==> src/rtl/execute_cycle_pkg.sv <==
// Shared RV32I pipeline types: ID/EX and EX/MEM control bundles, ALU and branch opcodes.
package execute_cycle_pkg;

  typedef enum logic [3:0] {
    ALU_ADD  = 4'd0,
    ALU_SUB  = 4'd1,
    ALU_SLL  = 4'd2,
    ALU_SLT  = 4'd3,
    ALU_SLTU = 4'd4,
    ALU_XOR  = 4'd5,
    ALU_SRL  = 4'd6,
    ALU_SRA  = 4'd7,
    ALU_OR   = 4'd8,
    ALU_AND  = 4'd9,
    ALU_LUI  = 4'd10
  } alu_ctrl_e;

  localparam logic [2:0] BRU_EQ   = 3'b000;
  localparam logic [2:0] BRU_NE   = 3'b001;
  localparam logic [2:0] BRU_JAL  = 3'b010;
  localparam logic [2:0] BRU_JALR = 3'b011;
  localparam logic [2:0] BRU_LT   = 3'b100;
  localparam logic [2:0] BRU_GE   = 3'b101;

  localparam logic [1:0] FWD_W = 2'b01;
  localparam logic [1:0] FWD_M = 2'b10;

  typedef struct packed {
    alu_ctrl_e   alu_ctrl;
    logic        is_pc;
    logic        op_b_sel;
    logic [31:0] imm;
    logic        bru_en;
    logic [2:0]  bru_op;
    logic        bru_unsign;
    logic        rd_wren;
    logic [4:0]  rd_addr;
    logic        mem_wren;
    logic [1:0]  mem_size;
    logic        mem_unsign;
    logic        mem_load;
  } execute_info;

  typedef struct packed {
    logic        rd_wren;
    logic [4:0]  rd_addr;
    logic        mem_wren;
    logic [1:0]  mem_size;
    logic        mem_unsign;
    logic        mem_load;
  } memory_info;

endpackage

==> src/rtl/execute_cycle_if.sv <==
// ID/EX and EX/MEM pipeline bundle seen by the execute stage.
// master: surrounding pipeline (drives ID/EX, consumes EX/MEM); slave: execute stage.
interface execute_cycle_if #(parameter int XLEN = 32);
  import execute_cycle_pkg::*;

  execute_info           execute_signals;
  logic [XLEN-1:0]       rs1_data_E;
  logic [XLEN-1:0]       rs2_data_E;
  logic [XLEN-1:0]       pc_E;

  memory_info            memory_signals;
  logic [XLEN-1:0]       alu_result_M;
  logic [XLEN-1:0]       store_data_M;
  logic [XLEN-1:0]       pc_M;

  modport master (
    output execute_signals, rs1_data_E, rs2_data_E, pc_E,
    input  memory_signals, alu_result_M, store_data_M, pc_M
  );

  modport slave (
    input  execute_signals, rs1_data_E, rs2_data_E, pc_E,
    output memory_signals, alu_result_M, store_data_M, pc_M
  );
endinterface

==> src/rtl/execute_cycle_alu.sv <==
// Combinational RV32I integer ALU; shift amount is b[4:0], arithmetic wraps.
module execute_cycle_alu
  import execute_cycle_pkg::*;
#(
  parameter int XLEN = 32
) (
  input  logic [XLEN-1:0] a,
  input  logic [XLEN-1:0] b,
  input  alu_ctrl_e       alu_ctrl,
  output logic [XLEN-1:0] result
);

  logic [4:0] shamt;
  assign shamt = b[4:0];

  always_comb begin
    result = '0;
    case (alu_ctrl)
      ALU_ADD:  result = a + b;
      ALU_SUB:  result = a - b;
      ALU_SLL:  result = a << shamt;
      ALU_SLT:  result = XLEN'($signed(a) < $signed(b));
      ALU_SLTU: result = XLEN'(a < b);
      ALU_XOR:  result = a ^ b;
      ALU_SRL:  result = a >> shamt;
      ALU_SRA:  result = XLEN'($signed(a) >>> shamt);
      ALU_OR:   result = a | b;
      ALU_AND:  result = a & b;
      ALU_LUI:  result = b;
      default:  result = '0;
    endcase
  end

endmodule

==> src/rtl/execute_cycle.sv <==
// RV32I execute stage: forwarding, ALU, branch resolution, PC redirect, EX/MEM register
// and branch statistics counters.
module execute_cycle
  import execute_cycle_pkg::*;
#(
  parameter int XLEN  = 32,
  parameter int CNT_W = 32
) (
  input  logic             clk_i,
  input  logic             rst_ni,
  input  logic             stall_E,
  input  logic             flush_E,
  execute_cycle_if.slave   pipe,
  input  logic [1:0]       forward_a_E,
  input  logic [1:0]       forward_b_E,
  input  logic [XLEN-1:0]  rd_data_W,
  output logic [4:0]       rd_addr_E,
  output logic             rd_wren_E,
  output logic             mem_load_E,
  output logic             redirect_valid,
  output logic [XLEN-1:0]  redirect_pc,
  output logic [CNT_W-1:0] branch_cnt,
  output logic [CNT_W-1:0] taken_cnt
);

  execute_info     ex;
  logic [XLEN-1:0] rs1_fwd, rs2_fwd, imm_x, op_a, op_b, alu_y;
  logic [XLEN-1:0] jalr_sum, result_E;
  logic            is_eq, is_lt, taken, is_jump;
  memory_info      mem_d, mem_q;
  logic [XLEN-1:0] alu_result_q, store_data_q, pc_q;

  assign ex    = pipe.execute_signals;
  assign imm_x = XLEN'($signed(ex.imm));

  // Forward select 11 is unused and falls back to the ID/EX operand.
  always_comb begin
    case (forward_a_E)
      FWD_W:   rs1_fwd = rd_data_W;
      FWD_M:   rs1_fwd = alu_result_q;
      default: rs1_fwd = pipe.rs1_data_E;
    endcase
    case (forward_b_E)
      FWD_W:   rs2_fwd = rd_data_W;
      FWD_M:   rs2_fwd = alu_result_q;
      default: rs2_fwd = pipe.rs2_data_E;
    endcase
  end

  assign op_a = ex.is_pc    ? pipe.pc_E : rs1_fwd;
  assign op_b = ex.op_b_sel ? imm_x     : rs2_fwd;

  execute_cycle_alu #(.XLEN(XLEN)) u_alu (
    .a        (op_a),
    .b        (op_b),
    .alu_ctrl (ex.alu_ctrl),
    .result   (alu_y)
  );

  assign is_eq = (rs1_fwd == rs2_fwd);
  assign is_lt = ex.bru_unsign ? (rs1_fwd < rs2_fwd)
                               : ($signed(rs1_fwd) < $signed(rs2_fwd));

  always_comb begin
    taken = 1'b0;
    case (ex.bru_op)
      BRU_EQ:   taken = is_eq;
      BRU_NE:   taken = !is_eq;
      BRU_JAL:  taken = 1'b1;
      BRU_JALR: taken = 1'b1;
      BRU_LT:   taken = is_lt;
      BRU_GE:   taken = !is_lt;
      default:  taken = 1'b0;
    endcase
  end

  assign jalr_sum       = rs1_fwd + imm_x;
  assign redirect_pc    = (ex.bru_op == BRU_JALR) ? {jalr_sum[XLEN-1:1], 1'b0}
                                                  : pipe.pc_E + imm_x;
  assign redirect_valid = ex.bru_en && taken && !stall_E;

  assign is_jump  = ex.bru_en && ((ex.bru_op == BRU_JAL) || (ex.bru_op == BRU_JALR));
  assign result_E = is_jump ? pipe.pc_E + XLEN'(4) : alu_y;

  assign rd_addr_E  = ex.rd_addr;
  assign rd_wren_E  = ex.rd_wren;
  assign mem_load_E = ex.mem_load;

  always_comb begin
    mem_d            = '0;
    mem_d.rd_wren    = ex.rd_wren;
    mem_d.rd_addr    = ex.rd_addr;
    mem_d.mem_wren   = ex.mem_wren;
    mem_d.mem_size   = ex.mem_size;
    mem_d.mem_unsign = ex.mem_unsign;
    mem_d.mem_load   = ex.mem_load;
  end

  // Stall outranks flush so a held instruction is never lost to a bubble.
  always_ff @(posedge clk_i or negedge rst_ni) begin
    if (!rst_ni) begin
      mem_q        <= '0;
      alu_result_q <= '0;
      store_data_q <= '0;
      pc_q         <= '0;
    end else if (!stall_E) begin
      if (flush_E) begin
        mem_q        <= '0;
        alu_result_q <= '0;
        store_data_q <= '0;
        pc_q         <= '0;
      end else begin
        mem_q        <= mem_d;
        alu_result_q <= result_E;
        store_data_q <= rs2_fwd;
        pc_q         <= pipe.pc_E;
      end
    end
  end

  always_ff @(posedge clk_i or negedge rst_ni) begin
    if (!rst_ni) begin
      branch_cnt <= '0;
      taken_cnt  <= '0;
    end else if (!stall_E) begin
      if (ex.bru_en)      branch_cnt <= branch_cnt + CNT_W'(1);
      if (redirect_valid) taken_cnt  <= taken_cnt + CNT_W'(1);
    end
  end

  assign pipe.memory_signals = mem_q;
  assign pipe.alu_result_M   = alu_result_q;
  assign pipe.store_data_M   = store_data_q;
  assign pipe.pc_M           = pc_q;

endmodule

==> src/flat_wrapper.sv <==
// flat-port wrapper written by rule: the top's interface ports become plain ports
module execute_cycle_flat import execute_cycle_pkg::*;
#(
  parameter int XLEN  = 32,
  parameter int CNT_W = 32
)
  (clk_i, rst_ni, stall_E, flush_E, forward_a_E, forward_b_E, rd_data_W, rd_addr_E, rd_wren_E, mem_load_E, redirect_valid, redirect_pc, branch_cnt, taken_cnt, pipe_execute_signals, pipe_rs1_data_E, pipe_rs2_data_E, pipe_pc_E, pipe_memory_signals, pipe_alu_result_M, pipe_store_data_M, pipe_pc_M);
  execute_cycle_if #(.XLEN(XLEN)) pipe_i ();
  input  logic clk_i;
  input  logic rst_ni;
  input  logic stall_E;
  input  logic flush_E;
  input  logic [1:0] forward_a_E;
  input  logic [1:0] forward_b_E;
  input  logic [XLEN-1:0] rd_data_W;
  output logic [4:0] rd_addr_E;
  output logic rd_wren_E;
  output logic mem_load_E;
  output logic redirect_valid;
  output logic [XLEN-1:0] redirect_pc;
  output logic [CNT_W-1:0] branch_cnt;
  output logic [CNT_W-1:0] taken_cnt;
  input wire logic [$bits(pipe_i.execute_signals)-1:0] pipe_execute_signals;
  input wire logic [$bits(pipe_i.rs1_data_E)-1:0] pipe_rs1_data_E;
  input wire logic [$bits(pipe_i.rs2_data_E)-1:0] pipe_rs2_data_E;
  input wire logic [$bits(pipe_i.pc_E)-1:0] pipe_pc_E;
  output wire logic [$bits(pipe_i.memory_signals)-1:0] pipe_memory_signals;
  output wire logic [$bits(pipe_i.alu_result_M)-1:0] pipe_alu_result_M;
  output wire logic [$bits(pipe_i.store_data_M)-1:0] pipe_store_data_M;
  output wire logic [$bits(pipe_i.pc_M)-1:0] pipe_pc_M;
  assign pipe_i.execute_signals = pipe_execute_signals;
  assign pipe_i.rs1_data_E = pipe_rs1_data_E;
  assign pipe_i.rs2_data_E = pipe_rs2_data_E;
  assign pipe_i.pc_E = pipe_pc_E;
  assign pipe_memory_signals = pipe_i.memory_signals;
  assign pipe_alu_result_M = pipe_i.alu_result_M;
  assign pipe_store_data_M = pipe_i.store_data_M;
  assign pipe_pc_M = pipe_i.pc_M;
  execute_cycle #(.XLEN(XLEN), .CNT_W(CNT_W)) u_core (.clk_i(clk_i), .rst_ni(rst_ni), .stall_E(stall_E), .flush_E(flush_E), .pipe(pipe_i), .forward_a_E(forward_a_E), .forward_b_E(forward_b_E), .rd_data_W(rd_data_W), .rd_addr_E(rd_addr_E), .rd_wren_E(rd_wren_E), .mem_load_E(mem_load_E), .redirect_valid(redirect_valid), .redirect_pc(redirect_pc), .branch_cnt(branch_cnt), .taken_cnt(taken_cnt));
endmodule
==> config.mk <==
export PLATFORM = asap7
export DESIGN_NAME = execute_cycle_flat
export DESIGN_NICKNAME = d
export VERILOG_FILES = /design/src/rtl/execute_cycle_pkg.sv /design/src/rtl/execute_cycle_if.sv /design/src/rtl/execute_cycle_alu.sv /design/src/rtl/execute_cycle.sv /design/src/flat_wrapper.sv
export SDC_FILE = /design/constraint.sdc
export NUM_CORES = 1
export LEC_CHECK = 0
export ABC_AREA = 1
export BUFFER_PORTS_ARGS = -buffer_cell BUFx2_ASAP7_75t_R
export CORE_ASPECT_RATIO = 1.1
export CORE_UTILIZATION = 35
export CORNER = WC
export DETAILED_ROUTE_END_ITERATION = 8
export GPL_TIMING_DRIVEN = 0
export PLACE_DENSITY_LB_ADDON = 0.25
export SETUP_SLACK_MARGIN = 5.0
export SYNTH_ARGS = -nofsm -noshare
export SYNTH_HDL_FRONTEND = slang
export SYNTH_SLANG_ARGS = --single-unit
==> constraint.sdc <==
# times in ps, capacitances in fF
create_clock -name clk_i -period 1695 [get_ports clk_i]
set_input_delay 169.5 -clock clk_i [delete_from_list [all_inputs] [get_ports clk_i]]
set_output_delay 169.5 -clock clk_i [all_outputs]
set_load 2 [all_outputs]
-- After elaboration in Yosys (flattened, before gate mapping)
Cells that the tools add are included.
- bits in registers: 171
- word-level logic and storage cells: 74
- multiplexer cells: 13
- add/sub/neg operators: 7
- magnitude comparators: 4
- reductions and logical operators: 12
- shift-type cells: 3
- eq/ne operators: 20
- bitwise logic cells: 4
- operators by type and width (operator ; count):
    case mux 32 bit (11 select lines) ; 1
    2-to-1 mux 32 bit ; 7
    less-than comparator 32 bit ; 4
    case mux 32 bit (2 select lines) ; 2
    adder 32 bit ; 3
    adder 32 x 1 -> 32 bit, second input constant ; 2
    adder 32 x 3 -> 32 bit, second input constant ; 1
    AND 32 bit ; 1
    equality test 32 bit ; 1
    bitwise OR 32 bit ; 1
    left shift 32 x 5 -> 32 bit ; 1
    right shift 32 x 5 -> 32 bit ; 1
    >>> shifter 32 x 5 -> 32 bit ; 1
    subtractor 32 bit ; 1
    XOR 32 bit ; 1
    equality test 4 x 3 -> 1 bit, second input constant ; 4
    equality test 4 bit, second input constant ; 3
    2-to-1 mux 11 bit ; 1
    equality test 4 x 2 -> 1 bit, second input constant ; 2
    equality test 3 x 2 -> 1 bit, second input constant ; 2
    equality test 3 bit, second input constant ; 2
    case mux 1 bit (5 select lines) ; 1
    equality test 2 x 1 -> 1 bit, second input constant ; 2
    equality test 2 bit, second input constant ; 2
    other kinds (11) ; 16

-- Longest topological paths before layout
Gate-level depths: netlist of run 1.
- depth in word-level cells: 9
- depth in mapped cells: 23
- mapped depth without buffers: 19

-- Modules after synthesis
Synthesis of run 1 repeated with hierarchy kept, for this count alone.
- cell total of the unflattened synthesis: 4429
- area total of the unflattened synthesis: 471.984 um^2
- modules (own cells, without submodules) (module ; area an instance (um^2) ; seq. area each (um^2) ; times used ; cells each):
    execute_cycle ; 283.887 ; 64.823 ; 1 ; 2496
    execute_cycle_alu ; 188.097 ; 0.000 ; 1 ; 1933

-- Least setup slack after synthesis of run 1
No wires, ideal clock.
- path type: input-to-output
- start point: in forward_a_E[0]
- end point: out redirect_pc[25]
- stages: 18
- arrival: 817.7 ps
- path buffers: 3
- required time: 1525.5 ps
- setup slack: 707.8 ps
- cell sequence: BUFx4f BUFx6f BUFx6f NOR3x1 NOR2x1 NAND2x1 AND2x2 FAx1 INVx1 FAx1 INVx1 AO21x1 INVx1 NOR3x1 OR2x2 AO21x1 XOR2x2 AO21x1
- word-level cells in the longest chain between the ends: 4
- elaborated cells on any way between the ends: 5
- those cells by class: 1 x add/sub; 2 x eq/ne; 2 x mux
- RTL lines (item ; line ; source):
    start, declared ; flat_wrapper.sv:13 ; input logic [1:0] forward_a_E;
    equality test 2 bit or equality test 2 x 1 -> 1 bit (tied branches) ; execute_cycle.sv:38 ; case (forward_a_E)
    case mux 32 bit (2 select lines) (*) ; execute_cycle.sv:38 ;
    adder 32 bit (*) ; execute_cycle.sv:77 ; assign jalr_sum = rs1_fwd + imm_x;
    2-to-1 mux 32 bit (*) ; execute_cycle.sv:78 ; assign redirect_pc = (ex.bru_op == BRU_JALR) ? {jalr_sum[XLEN-1:1], 1'b0}
    end, declared ; flat_wrapper.sv:20 ; output logic [XLEN-1:0] redirect_pc;
Every way passes the cells marked *; elsewhere a longest branch is shown, timed or not.

-- Worst setup path after layout of run 1
- start point: in forward_a_E[1]
- end point: out redirect_pc[25]
Same word-level chain as after synthesis.

==> results.sh, run 1 <==
export IMPL_synthFlopType="DFFASRHQNx1"
export IMPL_via_per_inst=8.05
export IMPL_grt_pass1_wl_mm=25.2
export IMPL_clk_latency_ps=125
export IMPL_fp_dieH_um=40.1
export IMPL_cp_cell_sequence="BUFx6f > XNOR2x2 > BUFx3 > NAND2x1 > NAND2x1 > AND2x2 > FAx1 > INVx1 > FAx1 > INVx1 > AO21x1 > INVx1 > NOR3x1 > OR2x2 > AO21x1 > XOR2x2 > AO21x1 > BUFx2"
export IMPL_cts_num_sinks=171
export IMPL_p_leak_uw=5.35
export IMPL_die_area_um2=1470
export IMPL_period_needed_ps=1125
export IMPL_grtUsageTotal_pct=14.8
export IMPL_worstPathRequired_ps=1526
export IMPL_nets=5089
export IMPL_path_class="primary input to output pin"
export IMPL_slew_headroom_pct=31.6
export IMPL_async_reset_ff_share_pct=100
export IMPL_final_period_utilization_pct=66.4
export IMPL_grt_pass1_vias=35400
export IMPL_drive_gt1_share_pct=26.6
export IMPL_cp_num_buf_inv=6
export IMPL_max_cap_violations=0
export IMPL_cts_root_buf="BUFx8"
export IMPL_ios=401
export IMPL_avgRoutedWirePerCell_um=3.57
export IMPL_fin_skew_ps=10.8
export IMPL_synthToLayoutAreaGrowth_pct=12.0
export IMPL_r2r_end="u_core.pipe.alu_result_M[10]$_DFFE_PN0N_"
export IMPL_crit_family="buffers and inverters"
export IMPL_vdd_drop_max_v=0.000833
export IMPL_dp_hpwl_mm=16.3
export IMPL_vias=42300
export IMPL_yosys_area_top_type_share_pct=14.1
export IMPL_r2r_start="u_core.pipe.alu_result_M[1]$_DFFE_PN0N_"
export IMPL_tns_ps=0
export IMPL_place_area_um2=508
export IMPL_hold_class="primary input to asynchronous set/reset pin"
export IMPL_start_util_pct=35.3
export IMPL_firstDrtPassIters=4
export IMPL_rows=140
export IMPL_grt_overflow=0
export IMPL_synth_warnings=1
export IMPL_cts_setup_buffers=0
export IMPL_cts_buffer_depth=2
export IMPL_finalWirelength_mm=18.8
export IMPL_ant_nets=0
export IMPL_crit_fanout=10
export IMPL_hold_buffers=0
export IMPL_grt_max_degree=54
export IMPL_clkSlewWorstSetupHoldPaths_ps=24
export IMPL_routabilityCongestion=0.692
export IMPL_drt_iter0_drc=658
export IMPL_ys_types=48
export IMPL_synth_area_leaders="DFFASRHQNx1 (14%), NAND2x1 (12%), OAI21x1 (12%)"
export IMPL_max_stage_delay_ps=71
export IMPL_finalInstanceArea_um2=516
export IMPL_synth_largest_area_cell="DFFASRHQNx1"
export IMPL_n_antenna_cell=0
export IMPL_status="completed"
export IMPL_finalHoldViolations=0
export IMPL_slowest_stage="FAx1"
export IMPL_syn_cell_area_um2=461
export IMPL_dp_cells=5225
export IMPL_synth_area_per_cell_um2=0.107
export IMPL_rsz0062_at_grt="false"
export IMPL_finalSetupViolCount=0
export IMPL_r2r_setup_slack_ps=691
export IMPL_core_um2=1310
export IMPL_post_synth_most_frequent_cells="INVx1 (625), NAND2x1 (625), NOR2x1 (482)"
export IMPL_tightestPinTransition_ps=219
export IMPL_fin_cells=5257
export IMPL_p_total_uw=590
export IMPL_cts_resized=0
export IMPL_io_buffers=380
export IMPL_critPathLaunchType="primary input"
export IMPL_reg2reg_depth=20
export IMPL_ys_seq_elements=171
export IMPL_cts_tree="built"
export IMPL_drc=0
export IMPL_yosysSeqAreaShare_pct=14.1
export IMPL_cts_buffers=17
export IMPL_syn_instance_count=4321
export IMPL_crit_arrival_ps=955
export IMPL_powerDensity_nw_per_um2=1140
export IMPL_h_tree_depth=4
export IMPL_fp_dieW_um=36.6
export IMPL_endpoint_kind="output pin"
export IMPL_final_max_slew_viol_count=0
export IMPL_timing_fmax_ghz=0.889
-- placed cells by master, fill, tap and decap left out, types with 20 or more instances in the layout --
cell type / n
AOI21x1: 293
OA21x2: 96
BUFx3: 23
AO22x1: 68
MAJx2: 20
TIEHIx1: 171
XNOR2x2: 54
AND4x1: 21
NOR3x1: 21
NAND3x1: 114
DFFASRHQNx1: 171
AND2x2: 310
OAI22x1: 30
OAI21x1: 465
BUFx2: 517
NOR2x1: 482
XOR2x2: 166
NAND2x1: 625
OR3x1: 40
INVx1: 625
AND3x1: 120
AO21x1: 288
-- cell type report --
type / instances / area (um^2)
plain buffers: 189 / 16.2
repair buffers: 383 / 29.1
fillers: 7133 / 790
tie cells: 171 / 7.48
multi-input cells: 3326 / 352
clock buffers: 18 / 5.48
inverters: 634 / 27.9
flip-flops and latches: 171 / 64.8
clock inverters: 14 / 2.95
well taps: 351 / 10.2
-- worst register-to-register path, delay by kind of cell, from the launching register on --
kind,cells,stage delay [ps]
adder cells (fa/ha/maj),1,42
buffers and inverters,6,299
flip-flops,1,121
AO/OA/AOI/OAI,8,348
AND/OR/NAND/NOR,5,161
-- through the flow --
step / setup slack, ps / hold slack [ps] / util [%]
floorplan: 708 / 78.7 / -
CTS: 580 / 41.8 / 39.5
detailed placement: 515 / 82.8 / 38.9
finish: 570 / 50.8 / 39.5
global placement: 519 / 81.6 / 38.8
global route: 550 / 42.0 / 39.5
-- sequential cells by signal (all words and copies together), names as in the netlist --
register and flops:
u_core.taken_cnt 32, u_core.pipe.memory_signals 11, u_core.pipe.alu_result_M 32, u_core.branch_cnt 32, u_core.pipe.pc_M 32, u_core.pipe.store_data_M 32
-- cells by family (layout without fill, tap and decap cells) --
kind of cell             after synthesis  after routing  share of synthesized area, %
XOR/XNOR                             223            223                          7.77
AND/OR/NAND/NOR                     1783           1783                          36.4
adder cells (fa/ha/maj)               26             26                         0.835
flip-flops                           171            171                          14.1
AO/OA/AOI/OAI                       1294           1294                          31.4
buffers and inverters                823           1238                          9.57
other                                  1            171                       0.00949
-- power breakdown --
part,total [uW],internal [uW],switching (uW)
combinational,395,144,246
clock,110,60.1,49.8
sequential,84.9,78.0,6.62
-- how the worst max path moves through the flow --
stage	start	slack, ps	end	depth (start not counted)
6_report	forward_a_E[1]	570	redirect_pc[25]	18
3_3_place_gp	forward_b_E[0]	519	u_core.pipe.alu_result_M[10]$_DFFE_PN0N_	22
5_1_grt	forward_a_E[1]	550	redirect_pc[25]	18
2_1_floorplan	forward_a_E[0]	708	redirect_pc[25]	18
4_1_cts	forward_a_E[1]	580	redirect_pc[25]	18
3_5_place_dp	forward_b_E[0]	515	u_core.pipe.alu_result_M[10]$_DFFE_PN0N_	22
-- per-layer routing --
layer	GRT usage [%]	wire length (um)	share of wire (%)
M6	0	0	0
M5	3.80	704	3.8
M4	7.81	3040	16
M3	28.5	8530	45
M2	32.5	6480	35
M7	0	0	0
Power figures use the tool's default switching activity.
==> run 2, diff against run 1 <==
Clock period 1695 ps to 1000 ps, I/O delays scaled along.
==> run 2 against run 1 <==
Worst setup slack got worse by 550 ps; register-to-register slack got worse by 660 ps; sequential power increased by 70%; cell area increased by 0.30%; largest cell class unchanged; critical path depth increased by 4.
==> results.sh, run 2 (synthesis gave the netlist of run 1 again) <==
export IMPL_status="completed"
export IMPL_hold_class="primary input to asynchronous set/reset pin"
export IMPL_max_cap_violations=0
export IMPL_cts_buffer_depth=2
export IMPL_grt_pass1_vias=35500
export IMPL_p_leak_uw=5.37
export IMPL_ios=401
export IMPL_finalSetupViolCount=0
export IMPL_io_buffers=380
export IMPL_vdd_drop_max_v=0.00141
export IMPL_powerDensity_nw_per_um2=1930
export IMPL_rows=140
export IMPL_die_area_um2=1470
export IMPL_crit_fanout=11
export IMPL_drc=0
export IMPL_synthToLayoutAreaGrowth_pct=12.3
export IMPL_drt_iter0_drc=720
export IMPL_cts_root_buf="BUFx8"
export IMPL_start_util_pct=35.3
export IMPL_path_class="primary input to register"
export IMPL_ant_nets=0
export IMPL_clk_latency_ps=125
export IMPL_cts_tree="built"
export IMPL_drive_gt1_share_pct=26.9
export IMPL_grt_overflow=0
export IMPL_fin_skew_ps=10.7
export IMPL_final_max_slew_viol_count=0
export IMPL_fp_dieH_um=40.1
export IMPL_place_ws_ps=-110
export IMPL_rsz0062_at_grt="true"
export IMPL_grt_max_degree=54
export IMPL_timing_fmax_ghz=1.02
export IMPL_finalWirelength_mm=18.8
export IMPL_tightestPinTransition_ps=217
export IMPL_slew_headroom_pct=32.3
export IMPL_nets=5110
export IMPL_firstDrtPassIters=4
export IMPL_utilization_pct=39.6
export IMPL_grtUsageTotal_pct=14.8
export IMPL_final_common_cell="NAND2x1"
export IMPL_h_tree_depth=4
export IMPL_avgRoutedWirePerCell_um=3.56
export IMPL_period_needed_ps=977
export IMPL_crit_arrival_ps=1057
export IMPL_r2r_setup_slack_ps=28
export IMPL_routabilityCongestion=0.692
export IMPL_core_um2=1310
export IMPL_critPathLaunchType="primary input"
export IMPL_fp_dieW_um=36.6
export IMPL_grt_pass1_wl_mm=25.2
export IMPL_dp_cells=5225
export IMPL_final_period_utilization_pct=97.7
export IMPL_clkSlewWorstSetupHoldPaths_ps=24
export IMPL_vias=42300
export IMPL_n_antenna_cell=0
export IMPL_via_per_inst=8.02
export IMPL_cts_buffers=17
export IMPL_fin_ws_ps=23.2
export IMPL_endpoint_kind="register"
export IMPL_finalInstanceArea_um2=518
export IMPL_place_area_um2=508
export IMPL_fin_cells=5278
export IMPL_cts_num_sinks=171
export IMPL_worstPathRequired_ps=1080
export IMPL_dp_hpwl_mm=16.3
export IMPL_final_cell_mix="NAND2x1 (625), INVx1 (624), BUFx2 (538)"
export IMPL_finalHoldViolations=0
-- run 2: cell count changes in the layout (fill, tap and decap cells not counted) --
cell,before,now
BUFx2,517,538
INVx2,6,7
INVx1,625,624
-- run 2: final timing paths --
check                                                        startpoint                                         to  depth (start not counted)
worst max register to register  u_core.pipe.alu_result_M[1]$_DFFE_PN0N_   u_core.pipe.alu_result_M[10]$_DFFE_PN0N_                         20
max in group asynchronous                                        rst_ni  u_core.pipe.memory_signals[0]$_DFFE_PN0N_                          5
worst min register to register        u_core.branch_cnt[31]$_DFFE_PN0P_          u_core.branch_cnt[31]$_DFFE_PN0P_                          1
worst min-delay path                                             rst_ni   u_core.pipe.store_data_M[14]$_DFFE_PN0N_                          3
min in group clk_i                                         pipe_pc_E[4]            u_core.pipe.pc_M[4]$_DFFE_PN0N_                          2
worst max-delay path                                     forward_b_E[0]   u_core.pipe.alu_result_M[10]$_DFFE_PN0N_                         22
-- run 2: metrics by stage --
step	TNS [ps]	hold WS (ps)	power [uW]
CTS	0	17.0	991
detailed placement	-1066	82.8	802
floorplan	0	71.8	657
global placement	-1016	81.6	798
global route	0	16.6	1030
finish	0	24.5	998
-- run 2: layer usage --
layer | vias up | global-route usage [%] | wire length [um]
M4 | 360 | 7.79 | 3040
M1 | 15000 | - | -
M5 | 6 | 3.83 | 700
M7 | - | 0 | 0
M3 | 3411 | 28.5 | 8540
M6 | 0 | 0 | 8
M2 | 23500 | 32.6 | 6480
-- run 2: report_power, final --
part	total, uW	internal [uW]	switching, uW
logic	668	246	417
clock network	186	102	84.2
registers	144	132	11.2
total	998	480	513
-- run 2: final cells by class --
type / instances / area, um^2
plain buffers: 189 / 16.2
clock buffers: 18 / 5.48
clock inverters: 14 / 2.95
fillers: 7141 / 789
inverters: 634 / 27.9
multi-input cells: 3326 / 352
flip-flops and latches: 171 / 64.8
well taps: 351 / 10.2
tie cells: 171 / 7.48
repair buffers: 404 / 30.6
-- run 2: critical path, stage by stage --
cell	delay (ps)
BUFx2	32
BUFx3	60
BUFx3	71
NAND3x1	25
NAND2x1	32
OAI21x1	47
NAND2x2	42
BUFx3	54
BUFx3	65
BUFx4f	66
FAx1	37
INVx1	33
AOI21x1	25
OAI21x1	65
OAI21x1	59
AOI21x1	44
INVx1	31
AO21x1	37
AO21x1	43
NAND2x1	28
OAI21x1	19
NAND2x1	18
-- run 2: timing repair --
item | in CTS | in global routing
endpoints found under the hold margin | 34 | 0
setup endpoints to repair | 0 | 11
resized for setup | 0 | 1
setup buffers | 0 | 7
hold buffers | 14 | 0
